## src/rtl/sdram_play_fetcher.sv

```systemverilog
// Playback fetcher: streams a run of samples from the SDRAM play port into a small FIFO
// and returns one sample per DAC request, counting requests that find the FIFO empty.
module sdram_play_fetcher #(
    parameter int unsigned ADDR_W     = 23,
    parameter int unsigned DATA_W     = 16,
    parameter int unsigned FIFO_DEPTH = 8,
    parameter int unsigned UCNT_W     = 8
) (
    input  logic              i_clk,
    input  logic              i_rst_n,
    input  logic              i_start,
    input  logic              i_stop,
    input  logic [ADDR_W-1:0] i_start_addr,
    input  logic [ADDR_W-1:0] i_length,
    input  logic              i_sample_req,
    output logic [DATA_W-1:0] o_sample,
    output logic              o_sample_valid,
    output logic              o_busy,
    output logic              o_done,
    output logic [UCNT_W-1:0] o_underrun_cnt,
    output logic              play_read,
    output logic [ADDR_W-1:0] play_addr,
    input  logic [DATA_W-1:0] play_readdata,
    input  logic              play_read_finished
);

    localparam int unsigned PTR_W = (FIFO_DEPTH > 1) ? $clog2(FIFO_DEPTH) : 1;
    localparam int unsigned CNT_W = PTR_W + 1;

    localparam logic [1:0] IDLE  = 2'd0;
    localparam logic [1:0] ISSUE = 2'd1;
    localparam logic [1:0] WAIT  = 2'd2;
    localparam logic [1:0] DRAIN = 2'd3;

    logic [1:0]        state_q, state_d;
    logic [ADDR_W-1:0] addr_q, addr_d;
    logic [ADDR_W-1:0] rem_q, rem_d;
    logic              stop_pend_q, stop_pend_d;
    logic              done_q, done_d;
    logic              busy_q, busy_d;
    logic              read_q, read_d;
    logic [UCNT_W-1:0] ucnt_q, ucnt_d;
    logic [DATA_W-1:0] sample_q, sample_d;
    logic              valid_q, valid_d;
    logic [PTR_W-1:0]  wr_ptr_q, wr_ptr_d;
    logic [PTR_W-1:0]  rd_ptr_q, rd_ptr_d;
    logic [CNT_W-1:0]  cnt_q, cnt_d;
    logic [DATA_W-1:0] mem_q [FIFO_DEPTH];

    logic push;
    logic pop;
    logic flush;
    logic clr_ucnt;

    // Next-state, FIFO control and sample path
    always_comb begin
        state_d     = state_q;
        addr_d      = addr_q;
        rem_d       = rem_q;
        stop_pend_d = stop_pend_q;
        done_d      = 1'b0;
        push        = 1'b0;
        flush       = 1'b0;
        clr_ucnt    = 1'b0;

        case (state_q)
            IDLE: begin
                if (i_start && !i_stop) begin
                    addr_d   = i_start_addr;
                    rem_d    = i_length;
                    clr_ucnt = 1'b1;
                    if (i_length == '0) begin
                        done_d = 1'b1;
                    end else begin
                        state_d = ISSUE;
                    end
                end
            end
            ISSUE: begin
                if (i_stop) begin
                    flush   = 1'b1;
                    state_d = IDLE;
                end else if (cnt_q < CNT_W'(FIFO_DEPTH)) begin
                    state_d = WAIT;
                end
            end
            WAIT: begin
                // A bus read is always completed; a pending stop only discards its data
                if (i_stop) begin
                    stop_pend_d = 1'b1;
                end
                if (play_read_finished) begin
                    if (stop_pend_q || i_stop) begin
                        flush       = 1'b1;
                        stop_pend_d = 1'b0;
                        state_d     = IDLE;
                    end else begin
                        push    = 1'b1;
                        addr_d  = addr_q + ADDR_W'(1);
                        rem_d   = rem_q - ADDR_W'(1);
                        state_d = (rem_q == ADDR_W'(1)) ? DRAIN : ISSUE;
                    end
                end
            end
            DRAIN: begin
                if (i_stop) begin
                    flush   = 1'b1;
                    state_d = IDLE;
                end else if (cnt_q == '0) begin
                    done_d  = 1'b1;
                    state_d = IDLE;
                end
            end
            default: state_d = IDLE;
        endcase

        busy_d = (state_d != IDLE);
        read_d = (state_d == WAIT);

        pop      = i_sample_req && (cnt_q != '0);
        valid_d  = i_sample_req;
        sample_d = pop ? mem_q[rd_ptr_q] : '0;

        ucnt_d = ucnt_q;
        if (clr_ucnt) begin
            ucnt_d = '0;
        end else if (i_sample_req && (cnt_q == '0) && busy_q && (ucnt_q != {UCNT_W{1'b1}})) begin
            ucnt_d = ucnt_q + UCNT_W'(1);
        end

        if (flush) begin
            wr_ptr_d = '0;
            rd_ptr_d = '0;
            cnt_d    = '0;
        end else begin
            wr_ptr_d = wr_ptr_q + PTR_W'(push);
            rd_ptr_d = rd_ptr_q + PTR_W'(pop);
            cnt_d    = cnt_q + CNT_W'(push) - CNT_W'(pop);
        end
    end

    always_ff @(posedge i_clk or negedge i_rst_n) begin
        if (!i_rst_n) begin
            state_q     <= IDLE;
            addr_q      <= '0;
            rem_q       <= '0;
            stop_pend_q <= 1'b0;
            done_q      <= 1'b0;
            busy_q      <= 1'b0;
            read_q      <= 1'b0;
            ucnt_q      <= '0;
            sample_q    <= '0;
            valid_q     <= 1'b0;
            wr_ptr_q    <= '0;
            rd_ptr_q    <= '0;
            cnt_q       <= '0;
        end else begin
            state_q     <= state_d;
            addr_q      <= addr_d;
            rem_q       <= rem_d;
            stop_pend_q <= stop_pend_d;
            done_q      <= done_d;
            busy_q      <= busy_d;
            read_q      <= read_d;
            ucnt_q      <= ucnt_d;
            sample_q    <= sample_d;
            valid_q     <= valid_d;
            wr_ptr_q    <= wr_ptr_d;
            rd_ptr_q    <= rd_ptr_d;
            cnt_q       <= cnt_d;
        end
    end

    // Sample storage needs no reset; occupancy is tracked by cnt_q
    always_ff @(posedge i_clk) begin
        if (push) begin
            mem_q[wr_ptr_q] <= play_readdata;
        end
    end

    assign o_sample       = sample_q;
    assign o_sample_valid = valid_q;
    assign o_busy         = busy_q;
    assign o_done         = done_q;
    assign o_underrun_cnt = ucnt_q;
    assign play_read      = read_q;
    assign play_addr      = addr_q;

endmodule

```

## config.mk

```make
export PLATFORM = asap7
export DESIGN_NAME = sdram_play_fetcher
export DESIGN_NICKNAME = d
export VERILOG_FILES = /design/src/rtl/sdram_play_fetcher.sv
export SDC_FILE = /design/constraint.sdc
export NUM_CORES = 1
export LEC_CHECK = 0
export BUFFER_PORTS_ARGS = -buffer_cell BUFx2_ASAP7_75t_R
export CELL_PAD_IN_SITES_DETAIL_PLACEMENT = 1
export CELL_PAD_IN_SITES_GLOBAL_PLACEMENT = 2
export CORE_MARGIN = 2
export CORE_UTILIZATION = 40
export CORNER = TC
export DETAILED_ROUTE_END_ITERATION = 7
export PLACE_DENSITY = 0.87
export SLEW_MARGIN = 20
export SYNTH_ARGS = -nofsm -noshare
export SYNTH_HDL_FRONTEND = slang
export SYNTH_SLANG_ARGS = --single-unit
```

## constraint.sdc

```tcl
# times in ps, capacitances in fF
create_clock -name i_clk -period 370 [get_ports i_clk]
set_input_delay 18.5 -clock i_clk [delete_from_list [all_inputs] [get_ports i_clk]]
set_output_delay 18.5 -clock i_clk [all_outputs]
set_load 1 [all_outputs]
```

==> results of run 1 <==
## report_power, final
part           switching [W]  internal, W  total [W]
sequential          0.000159     0.000919    0.00108
combinational       0.000597     0.000633    0.00123
clock               0.000253     0.000328   0.000580
## stage by stage
stage	hold WS, ps	setup slack, ps	std cells	utilization [%]	total power, W
2_1_floorplan	-2.663	42.68	1291	-	0.001998
3_3_place_gp	29.34	46.16	1508	44.72	0.002211
3_5_place_dp	29.86	40.21	1508	44.72	0.002223
4_1_cts	0.1697	35.13	1801	51.12	0.002892
5_1_grt	0.4798	14.88	1804	51.17	0.002999
6_report	-0.6773	25.42	1804	51.17	0.002889
## timing repair
action,CTS,global route
setup buffers,0,0
hold endpoints to repair,232,5
hold buffers,243,3
setup endpoints to repair,0,0
## worst paths after layout
path,cells after the start,endpoint,slack (ps)
worst max register to register,8,mem_q[3][9],25
worst min register to register,1,rem_q[15],65
max in group asynchronous,5,play_addr[19],296
worst max-delay path,8,mem_q[3][9],25
min in group i_clk,5,mem_q[2][8],5
worst min-delay path,6,rem_q[18],-0.7
## final cells by class
| cell class | instances | area [sq um] |
|---|---|---|
| fill | 2716 | 187.6 |
| multi-input combinational | 767 | 75.07 |
| sequential | 215 | 70.30 |
| timing repair buffer | 401 | 30.25 |
| clock buffer | 47 | 6.634 |
| inverter | 140 | 6.124 |
| tap | 144 | 4.199 |
| tie | 87 | 3.805 |
| clock inverter | 3 | 0.2187 |
## sequential cells by signal (all words and copies together) (netlist names)
signal and cells:
cnt_q 4, mem_q 128, o_busy 1, o_done 1
o_sample 16, o_sample_valid 1, o_underrun_cnt 8, play_addr 23
play_read 1, rd_ptr_q 3, rem_q 23, state_q 2
stop_pend_q 1, wr_ptr_q 3
## metal layers
layer / vias to the layer above / share of wire [%] / wire length (microns)
M7: - / 0 / 0
M6: 0 / 0 / 0
M5: 0 / 3.0 / 123
M4: 118 / 7.7 / 310
M3: 608 / 49 / 2002
M2: 7077 / 40 / 1613
M1: 4891 / - / -
## worst max-delay path: stages (launching register included)
cell,delay [ps]
DFFASRHQNx1,63
BUFx3,33
OR2x2,27
OR5x1,62
NOR2x1,23
BUFx3,49
NOR2x1,22
AO21x1,25
BUFx2,19
## cells by family (layout without fill, tap and decap cells)
logic type / count (synthesis) / count (layout) / synth area share, %
simple gates: 401 / 401 / 23.09
compound gates: 354 / 354 / 23.26
other cells: 1 / 87 / 0.02773
fa+ha+maj: 1 / 1 / 0.1294
buf+inv: 222 / 591 / 7.793
xor+xnor: 11 / 11 / 1.119
flops: 215 / 215 / 44.58
## cell usage in the layout, fill, tap and decap left out, drive strengths merged
cell	instances
NOR3	5
AND5	8
XOR2	2
TIEHI	87
DFFASRHQN	87
NAND2	90
BUF	448
AOI21	17
FA	1
AOI22	10
AND2	25
DFFHQN	128
AO21	161
XNOR2	9
NOR2	126
OAI21	8
AOI211	1
AO22	12
OAI22	11
AND4	19
OR5	8
OR3	57
OR4	14
AND3	41
OR2	8
AO32	14
OA21	52
OA211	68
INV	143
==> metrics.md, run 1 <==
| Metric | Value |
|---|---|
| Crit. End Element | `flop` |
| RSZ-0062 raised after global routing | `no` |
| Setup Skew | `between 8 and 9 ps` |
| Yosys Warn Count | `1` |
| Busiest layer in global routing | `M2` |
| Sum Neg Setup Slack | `0 ps` |
| Worst path arrival time | `around 440 ps` |
| Reg2reg start | `state_q[1]` |
| Yosys top cell area share | `23.67%` |
| CTS tree | `done` |
| Distinct cells, synth | `32` |
| Drt first pass iters | `4` |
| Vias in the first global route | `12150` |
| M4 Track Usage GR | `1.680%` |
| Min-Delay Path Class | `in -> async` |
| Worst Max-Slew Pin Slew | `224.9 ps` |
| Crit path time final | `344.6 ps` |
| Min Hold Slack | `-0.6773 ps` |
| Leak | `about 160 nW` |
| Number of synthesized register bits | `about 220` |
| Critical Path RT | `464 ps` |
| Max frequency | `just under 3 GHz` |
| Largest net degree at the start of global routing | `a little under 60` |
| GRT Residual Overflow | `0` |
| CP Max Fanout | `27` |
| Final setup vio count | `0` |
| Max IR drop VDD | `4118 uV` |
| # port buffers | `roughly 120` |
| Cell types with the highest counts after synthesis | `AO21x1 (161), INVx1 (140), DFFHQNx1 (128), NOR2x1 (126), NAND2x1 (90)` |
| Clk root buf | `BUFx4` |
| Period Utilization, post-route | `93.13%` |
| Run status | `complete, but fails checks` |
| Initial Util | `between 40 and 50%` |
| Crit path kind | `reg -> reg` |
| Die Area | `~570 sq um` |
| P per Cell Area | `14700 mW/mm^2` |
| Skew-Pair Late Insertion Delay | `101 ps` |
| Synth Area per Inst | `0.1309 sq um` |
| Core ar. | `384.2 sq um` |
| Max clock buf depth | `3` |
| Sequential-to-total area share from yosys stat | `44.58%` |
| Starting DRT DRC Count | `257` |
| M3 GRT Util | `17.64%` |
| CTS resizes | `0` |
| Final hold violation count | `4` |
| Share of cells above drive strength 1 | `37.17%` |
| Fraction of registers with async set or reset after synthesis | `40.47%` |
| IO Count | `119` |
| DRC errors left | `0` |
| DR vias/cell | `between 7 and 8` |
| CTS Buf Count | `27` |
| H-Tree Depth | `1` |
| Synth-to-layout area growth | `24.66%` |
| CP startpoint kind | `flop` |
| Vias | `between 10000 and 15000` |
| Total of max-cap violations | `0` |
| Placed wire-length estimate | `~2.5 mm` |
| Inserted Diodes | `0` |
| Fin nets | `1708` |
| Total GRT Usage | `8.430%` |
| Final WL | `roughly 4.1 mm` |
| Remaining antenna violation count | `0` |
| Top cells by area, synth | `DFFHQNx1 (24%), DFFASRHQNx1 (21%), AO21x1 (8.9%), NOR2x1 (7.0%), OA211x2 (5.0%)` |
| Slew margin rel. | `29.72%` |
| Clock Sinks | `215` |
| Synthesized area | `between 150 and 200 sq um` |
| RD Place Congestion | `approximately 0.54` |
| Area after DPL | `171.8 sq um` |
| First-pass GRT wire length | `6.339 mm` |
| Routed WL per cell | `2.245 microns` |
| Post-synth top flop | `DFFHQNx1` |
| Die Height | `23.86 microns` |
| Clock slew at reported path FFs | `17 ps` |
| Final instance area | `196.6 sq um` |
| Most common cell in the netlist | `AO21x1` |
| Mapped Cells | `1205` |
| Chip width | `between 20 and 25 microns` |
| Failing checks | `negative hold slack` |
| # rows | `72` |
| Grt M2 use | `19.88%` |
| Count of final max-slew check failures | `0` |
| Crit. Startpoint | `state_q[1]` |
| Yosys top cell by area | `DFFHQNx1` |
(Power assumes the default switching activity.)
==> run 2, diff against run 1 <==
--- a/config.mk
+++ b/config.mk
@@ -9,11 +9,11 @@
 export CELL_PAD_IN_SITES_DETAIL_PLACEMENT = 1
 export CELL_PAD_IN_SITES_GLOBAL_PLACEMENT = 2
 export CORE_MARGIN = 2
-export CORE_UTILIZATION = 40
+export CORE_UTILIZATION = 41
 export CORNER = TC
+export CTS_BUF_LIST = BUFx8_ASAP7_75t_R
 export DETAILED_ROUTE_END_ITERATION = 7
-export PLACE_DENSITY = 0.87
-export SLEW_MARGIN = 20
+export PLACE_DENSITY = 0.89
 export SYNTH_ARGS = -nofsm -noshare
 export SYNTH_HDL_FRONTEND = slang
 export SYNTH_SLANG_ARGS = --single-unit
==> run 2 against run 1 <==
The flow now finishes without violations. Register-to-register slack improved by 6 ps. Maximum frequency increased by 1.9%. Worst hold slack improved by 2.2 ps. Utilization decreased by 0.68 points. Die area decreased by 2.0%. Global-route usage decreased by 0.22 points. Total power decreased by 2.5%.
==> metrics.md, run 2 (same netlist as run 1, synthesis figures left out) <==
| Metric | Value |
|---|---|
| Period Utilization, post-route | `roughly nine tenths` |
| Count of final max-slew check failures | `0` |
| Die Height | `23.61 microns` |
| Cell Chain, Critical Path | `BUFx3 -> INVx1 -> AND2x2 -> BUFx6f -> AND3x1 -> AOI21x1 -> BUFx2 -> OAI22x1 -> BUFx2` |
| Setup Skew | `about 6.4 ps` |
| Clk pwr share | `20.1%` |
| Largest net degree at the start of global routing | `59` |
| Max IR drop VDD | `4201 uV` |
| PnR worst setup slack | `31.73 ps` |
| Final instance area | `191.9 sq um` |
| H-Tree Depth | `1` |
| Final hold violation count | `0` |
| CP max stage delay | `67 ps` |
| CTS Buf Count | `28` |
| Wire length on M4 | `252 microns` |
| Crit-path most repeated cell | `BUFx2` |
| Starting DRT DRC Count | `236` |
| Fin nets | `roughly 1600` |
| DRC errors left | `0` |
| Logic gate share of total power | `41.5%` |
| # rows | `72` |
| # port buffers | `118` |
| Clock slew at reported path FFs | `around 16 ps` |
| Area after DPL | `172.0 sq um` |
| Total of max-cap violations | `0` |
| P per Cell Area | `roughly 15000 mW/mm^2` |
| Crit path time final | `roughly 340 ps` |
| Cell internal pwr | `0.001820 W` |
| Largest Register | `mem_q` |
| RD Place Congestion | `0.5612` |
| Clk root buf | `BUFx8` |
| Skew-Pair Late Insertion Delay | `approximately 86 ps` |
| Sum Neg Setup Slack | `0 ps` |
| Remaining antenna violation count | `0` |
| IO Count | `119` |
| Crit. End Element | `flop` |
| Core ar. | `380.0 sq um` |
| CP Max Fanout | `16` |
| M3 Wirelength | `1.915 mm` |
| Max clock buf depth | `3` |
| Min-Delay Path Class | `in -> async` |
| Dpl ws | `approximately 53 ps` |
| Crit path kind | `reg -> reg` |
| Switch share | `35.37%` |
| Slew margin rel. | `30.90%` |
| Chip width | `23.61 microns` |
| Total GRT Usage | `a little over 8%` |
| Vias | `12210` |
| Final WL | `3.869 mm` |
| Setup Buffers After CTS | `0` |
| Total power | `0.002817 W` |
| DR vias/cell | `7.031` |
| Worst path arrival time | `a little over 400 ps` |
| Switching power | `0.0009964 W` |
| M2 Routed Length | `1.553 mm` |
| Commonest non-fill, non-tap cell in the layout | `BUFx2` |
| Critical Path RT | `between 400 and 500 ps` |
| Die Area | `approximately 560 sq um` |
| Most frequent cells in the layout | `BUFx2 (295), AO21x1 (161), INVx1 (153)` |
| First-pass GRT wire length | `about 6 mm` |
| Initial Util | `41.50%` |
| Routed WL per cell | `2.227 microns` |
| Critical path's slowest cell | `DFFASRHQNx1` |
| Clock Sinks | `215` |
| CTS tree | `done` |
| FF-to-FF path depth | `9` |
| Max frequency | `2.956 GHz` |
| Hold-fix buffers at CTS | `178` |
| Synth-to-layout area growth | `21.66%` |
| Reg power frac | `38.4%` |
| GRT Residual Overflow | `0` |
| Max FFs per register | `around 130` |
| CP startpoint kind | `flop` |
| Worst Max-Slew Pin Slew | `221.1 ps` |
| RSZ-0062 raised after global routing | `no` |
| Final setup vio count | `0` |
| Drt first pass iters | `4` |
| Share of cells above drive strength 1 | `33.71%` |
| Leak | `155.7 nW` |
| Placed wire-length estimate | `between 2 and 2.5 mm` |
| Run status | `finished clean` |
| Vias in the first global route | `11640` |
| CTS resizes | `0` |
| Inserted Diodes | `0` |
## run 2: cell count changes in the layout (fill, tap and decap cells not counted), moves of 4 or more
cell / delta
BUFx4f: -8
BUFx4: -5
BUFx2: -76
INVx1: +13
BUFx3: -4
BUFx8: +8
## run 2: critical path: cells and delay by family, from the launching register on
kind | cells | cell delay, ps
and+or+nand+nor | 2 | 87
DFF | 1 | 67
AOI/OAI and AO/OA | 2 | 21
buffers and inverters | 5 | 142
## run 2: worst paths after layout
check | start | endpoint | slack [ps]
worst max register to register | state_q[1] | rem_q[6] | 32
max in group asynchronous | i_rst_n | o_sample[11] | 275
min in group i_clk | i_start_addr[18] | play_addr[18] | 5
worst min register to register | play_addr[9] | play_addr[9] | 62
worst min-delay path | i_rst_n | rem_q[2] | 1
worst max-delay path | state_q[1] | rem_q[6] | 32
## run 2: cell type report
type | instances | area, sq um
inverters | 140 | 6.124
clock buffers | 32 | 5.599
multi-input cells | 767 | 75.07
well taps | 144 | 4.199
tie cells | 87 | 3.805
clock inverters | 20 | 1.327
flip-flops and latches | 215 | 70.30
repair buffers | 332 | 25.44
fillers | 2641 | 188.1
## run 2: per-layer routing
layer / up-vias / part of all wire [%] / global-route usage (%)
M3: 524 / 49 / 17.12
M7: - / 0 / 0
M4: 124 / 6.5 / 1.602
M2: 6809 / 40 / 19.01
M6: 0 / 0 / 0
M5: 0 / 3.9 / 1.985
M1: 4756 / - / -
## run 2: power by group through the flow
stage                     Clock, W  Combinational [W]  Sequential [W]
after floorplan                  0           0.000937         0.00106
after global placement           0            0.00111         0.00110
after detailed placement         0            0.00112         0.00110
after CTS                 0.000572            0.00117         0.00108
after global routing      0.000598            0.00123         0.00109
final                     0.000565            0.00117         0.00108
## run 2: per-stage QoR
stage	hold slack [ps]	std cells	util, %
after floorplan	-2.663	1291	-
after global placement	30.06	1507	45.25
after detailed placement	29.88	1507	45.25
after CTS	0.2078	1737	50.49
after global routing	0.1115	1737	50.49
final	1.491	1737	50.49
==> run 3, diff against run 2 <==
--- a/config.mk
+++ b/config.mk
@@ -6,14 +6,16 @@
 export NUM_CORES = 1
 export LEC_CHECK = 0
 export BUFFER_PORTS_ARGS = -buffer_cell BUFx2_ASAP7_75t_R
+export CAP_MARGIN = 20
 export CELL_PAD_IN_SITES_DETAIL_PLACEMENT = 1
 export CELL_PAD_IN_SITES_GLOBAL_PLACEMENT = 2
 export CORE_MARGIN = 2
-export CORE_UTILIZATION = 41
+export CORE_UTILIZATION = 37
 export CORNER = TC
 export CTS_BUF_LIST = BUFx8_ASAP7_75t_R
 export DETAILED_ROUTE_END_ITERATION = 7
-export PLACE_DENSITY = 0.89
+export MAX_ROUTING_LAYER = M5
+export PLACE_DENSITY = 0.85
 export SYNTH_ARGS = -nofsm -noshare
 export SYNTH_HDL_FRONTEND = slang
 export SYNTH_SLANG_ARGS = --single-unit
==> constraint.sdc (replaced) <==
# times in ps, capacitances in fF
create_clock -name i_clk -period 300 [get_ports i_clk]
set_input_delay 15 -clock i_clk [delete_from_list [all_inputs] [get_ports i_clk]]
set_output_delay 15 -clock i_clk [all_outputs]
set_load 1 [all_outputs]
==> run 3 against run 2 <==
Clock-buffer cell count up 3. Sequential cell count did not move. Largest cell class unchanged. Largest power group unchanged. Via count up 3.2%. Non-clock buffer count is 60 higher. Worst setup slack got worse by 27 ps. Sequential power up 19%. Wire length grew 3.6%. Design area is 3.5% higher. Final cell count rose by 3.8%. Clock power rose by 28%. Critical endpoint is now mem_q[4][12]. Critical path depth decreased by 1.
==> metrics.md, run 3 (same netlist as run 1, synthesis figures left out) <==
| Metric | Value |
|---|---|
| First-pass GRT wire length | `6.140 mm` |
| Drt first pass iters | `4` |
| DR vias/cell | `6.992` |
| Count of final max-slew check failures | `0` |
| Fin nets | `1700` |
| Skew-Pair Late Insertion Delay | `between 80 and 90 ps` |
| H-Tree Depth | `1` |
| Routed WL per cell | `2.222 microns` |
| Period Utilization, post-route | `98.29%` |
| Crit path buf inv count | `3` |
| Crit path time final | `about 300 ps` |
| Total of max-cap violations | `0` |
| CP max stage delay | `71 ps` |
| Initial Util | `37.85%` |
| RD Place Congestion | `0.5987` |
| RSZ-0062 raised after global routing | `yes` |
| Vias | `12610` |
| Largest Register | `mem_q` |
| GRT Residual Overflow | `0` |
| IO Count | `about 120` |
| Max frequency | `between 3 and 4 GHz` |
| CP top delay family | `simple AND/OR/NAND/NOR gates` |
| CP Max Fanout | `14` |
| Slew margin rel. | `55.58%` |
| Max IR drop VDD | `5354 uV` |
| Die Height | `roughly 25 microns` |
| Setup Skew | `around 5.7 ps` |
| Most frequent cells in the layout | `BUFx2 (306), AO21x1 (161), INVx1 (146)` |
| Clk root buf | `BUFx8` |
| Final WL | `4.007 mm` |
| Crit. End Element | `flop` |
| Die Area | `607.4 sq um` |
| Vias in the first global route | `11840` |
| Sum Neg Setup Slack | `0 ps` |
| Starting DRT DRC Count | `278` |
| Clock Sinks | `215` |
| Core ar. | `416.6 sq um` |
| Max FFs per register | `~130` |
| Largest net degree at the start of global routing | `102` |
| Synth-to-layout area growth | `25.96%` |
| Clock slew at reported path FFs | `16 ps` |
| Total GRT Usage | `under 10%` |
| Leak | `around 170 nW` |
| Inserted Diodes | `0` |
| Critical Path RT | `between 300 and 400 ps` |
| Placed wire-length estimate | `2.595 mm` |
| Cell Chain, Critical Path | `NOR2x1 -> AND4x1 -> BUFx6f -> AND4x2 -> BUFx6f -> NOR2x1 -> AO21x1 -> BUFx2` |
| Min-Delay Path Class | `in -> reg` |
| Final setup vio count | `0` |
| CTS Buf Count | `28` |
| Worst path arrival time | `373 ps` |
| P per Cell Area | `between 15000 and 20000 mW/mm^2` |
| Run status | `finished clean` |
| Max clock buf depth | `3` |
| Share of cells above drive strength 1 | `a little under two fifths` |
| Chip width | `24.65 microns` |
| # rows | `75` |
| Commonest non-fill, non-tap cell in the layout | `BUFx2` |
| CTS tree | `done` |
| # port buffers | `118` |
| Crit path kind | `reg -> reg` |
| Fin util | `between 40% and 50%` |
| Critical path's slowest cell | `DFFASRHQNx1` |
| DRC errors left | `0` |
| Remaining antenna violation count | `0` |
| CP startpoint kind | `flop` |
| Fillcell total | `2863` |
| Final hold violation count | `0` |
| Worst Max-Slew Pin Slew | `142.1 ps` |
run 3: changes by cell type in the layout (fill, tap and decap cells not counted), sizes merged:
cell | before | now
CKINVDC | 1 | 0
INV | 159 | 157
BUF | 364 | 427
run 3: cell type report:
cell class,count,area (sq um),area share [%]
Inverter,140,6.138,3.090
Clock buffer,35,6.124,3.083
Clock inverter,17,0.9331,0.4697
Tie cell,87,3.805,1.916
Timing Repair Buffer,392,31.76,15.99
Sequential cell,215,70.30,35.39
Multi-Input combinational cell,767,75.22,37.86
Tap cell,150,4.374,2.202
run 3: final timing paths:
path                                 startpoint                end  slack [ps]  cells after the start
worst max-delay path                 state_q[1]       mem_q[4][12]           5                      8
worst min-delay path            i_start_addr[1]       play_addr[1]           4                      5
worst max register to register       state_q[1]       mem_q[4][12]           5                      8
worst min register to register     mem_q[0][15]       mem_q[0][15]          68                      2
max in group asynchronous               i_rst_n  o_underrun_cnt[7]         186                      7
min in group asynchronous               i_rst_n          rem_q[13]           9                      6
run 3: per-layer routing:
| layer | part of all wire, % | GRT usage, % | wire [microns] | up-vias |
|---|---|---|---|---|
| M1 | - | - | - | 4876 |
| M2 | 40 | 17.75 | 1607 | 6971 |
| M3 | 48 | 15.25 | 1915 | 626 |
| M4 | 8.2 | 1.770 | 328 | 133 |
| M5 | 3.9 | 1.938 | 155 | 0 |
| M6 | 0 | - | 0 | 0 |
| M7 | 0 | - | 0 | - |
run 3: worst register-to-register path, delay by kind of cell (launching register included):
family                 cells  stage delay, ps
buffers and inverters      3              69
AOI/OAI and AO/OA          1              23
DFF                        1              71
and+or+nand+nor            4             126
run 3: power by group:
part           internal [W]  switching, W  leakage (nW)
Sequential          0.00113      0.000155          41.8
Combinational      0.000827      0.000780           118
Clock              0.000406      0.000321          9.12
run 3: per-stage QoR:
| step | hold slack, ps | total power, W | setup slack [ps] | instance area, sq um | std cells |
|---|---|---|---|---|---|
| 3_3_place_gp | 16.16 | 0.002831 | 16.98 | 176.2 | 1548 |
| 4_1_cts | 0.1610 | 0.003631 | 2.900 | 196.7 | 1785 |
| 6_report | 3.635 | 0.003623 | 5.139 | 198.7 | 1803 |
| 2_1_floorplan | -6.163 | 0.002468 | -12.06 | 161.6 | 1291 |
| 5_1_grt | 0.6505 | 0.003758 | -1.087 | 198.7 | 1803 |
| 3_5_place_dp | 16.39 | 0.002847 | 13.46 | 176.2 | 1548 |
run 3: timing repair:
action,in CTS,in global routing
hold endpoints to repair,267,2
setup endpoints to repair,0,14
resized for setup,0,8
setup buffers,0,14
hold buffers,185,2
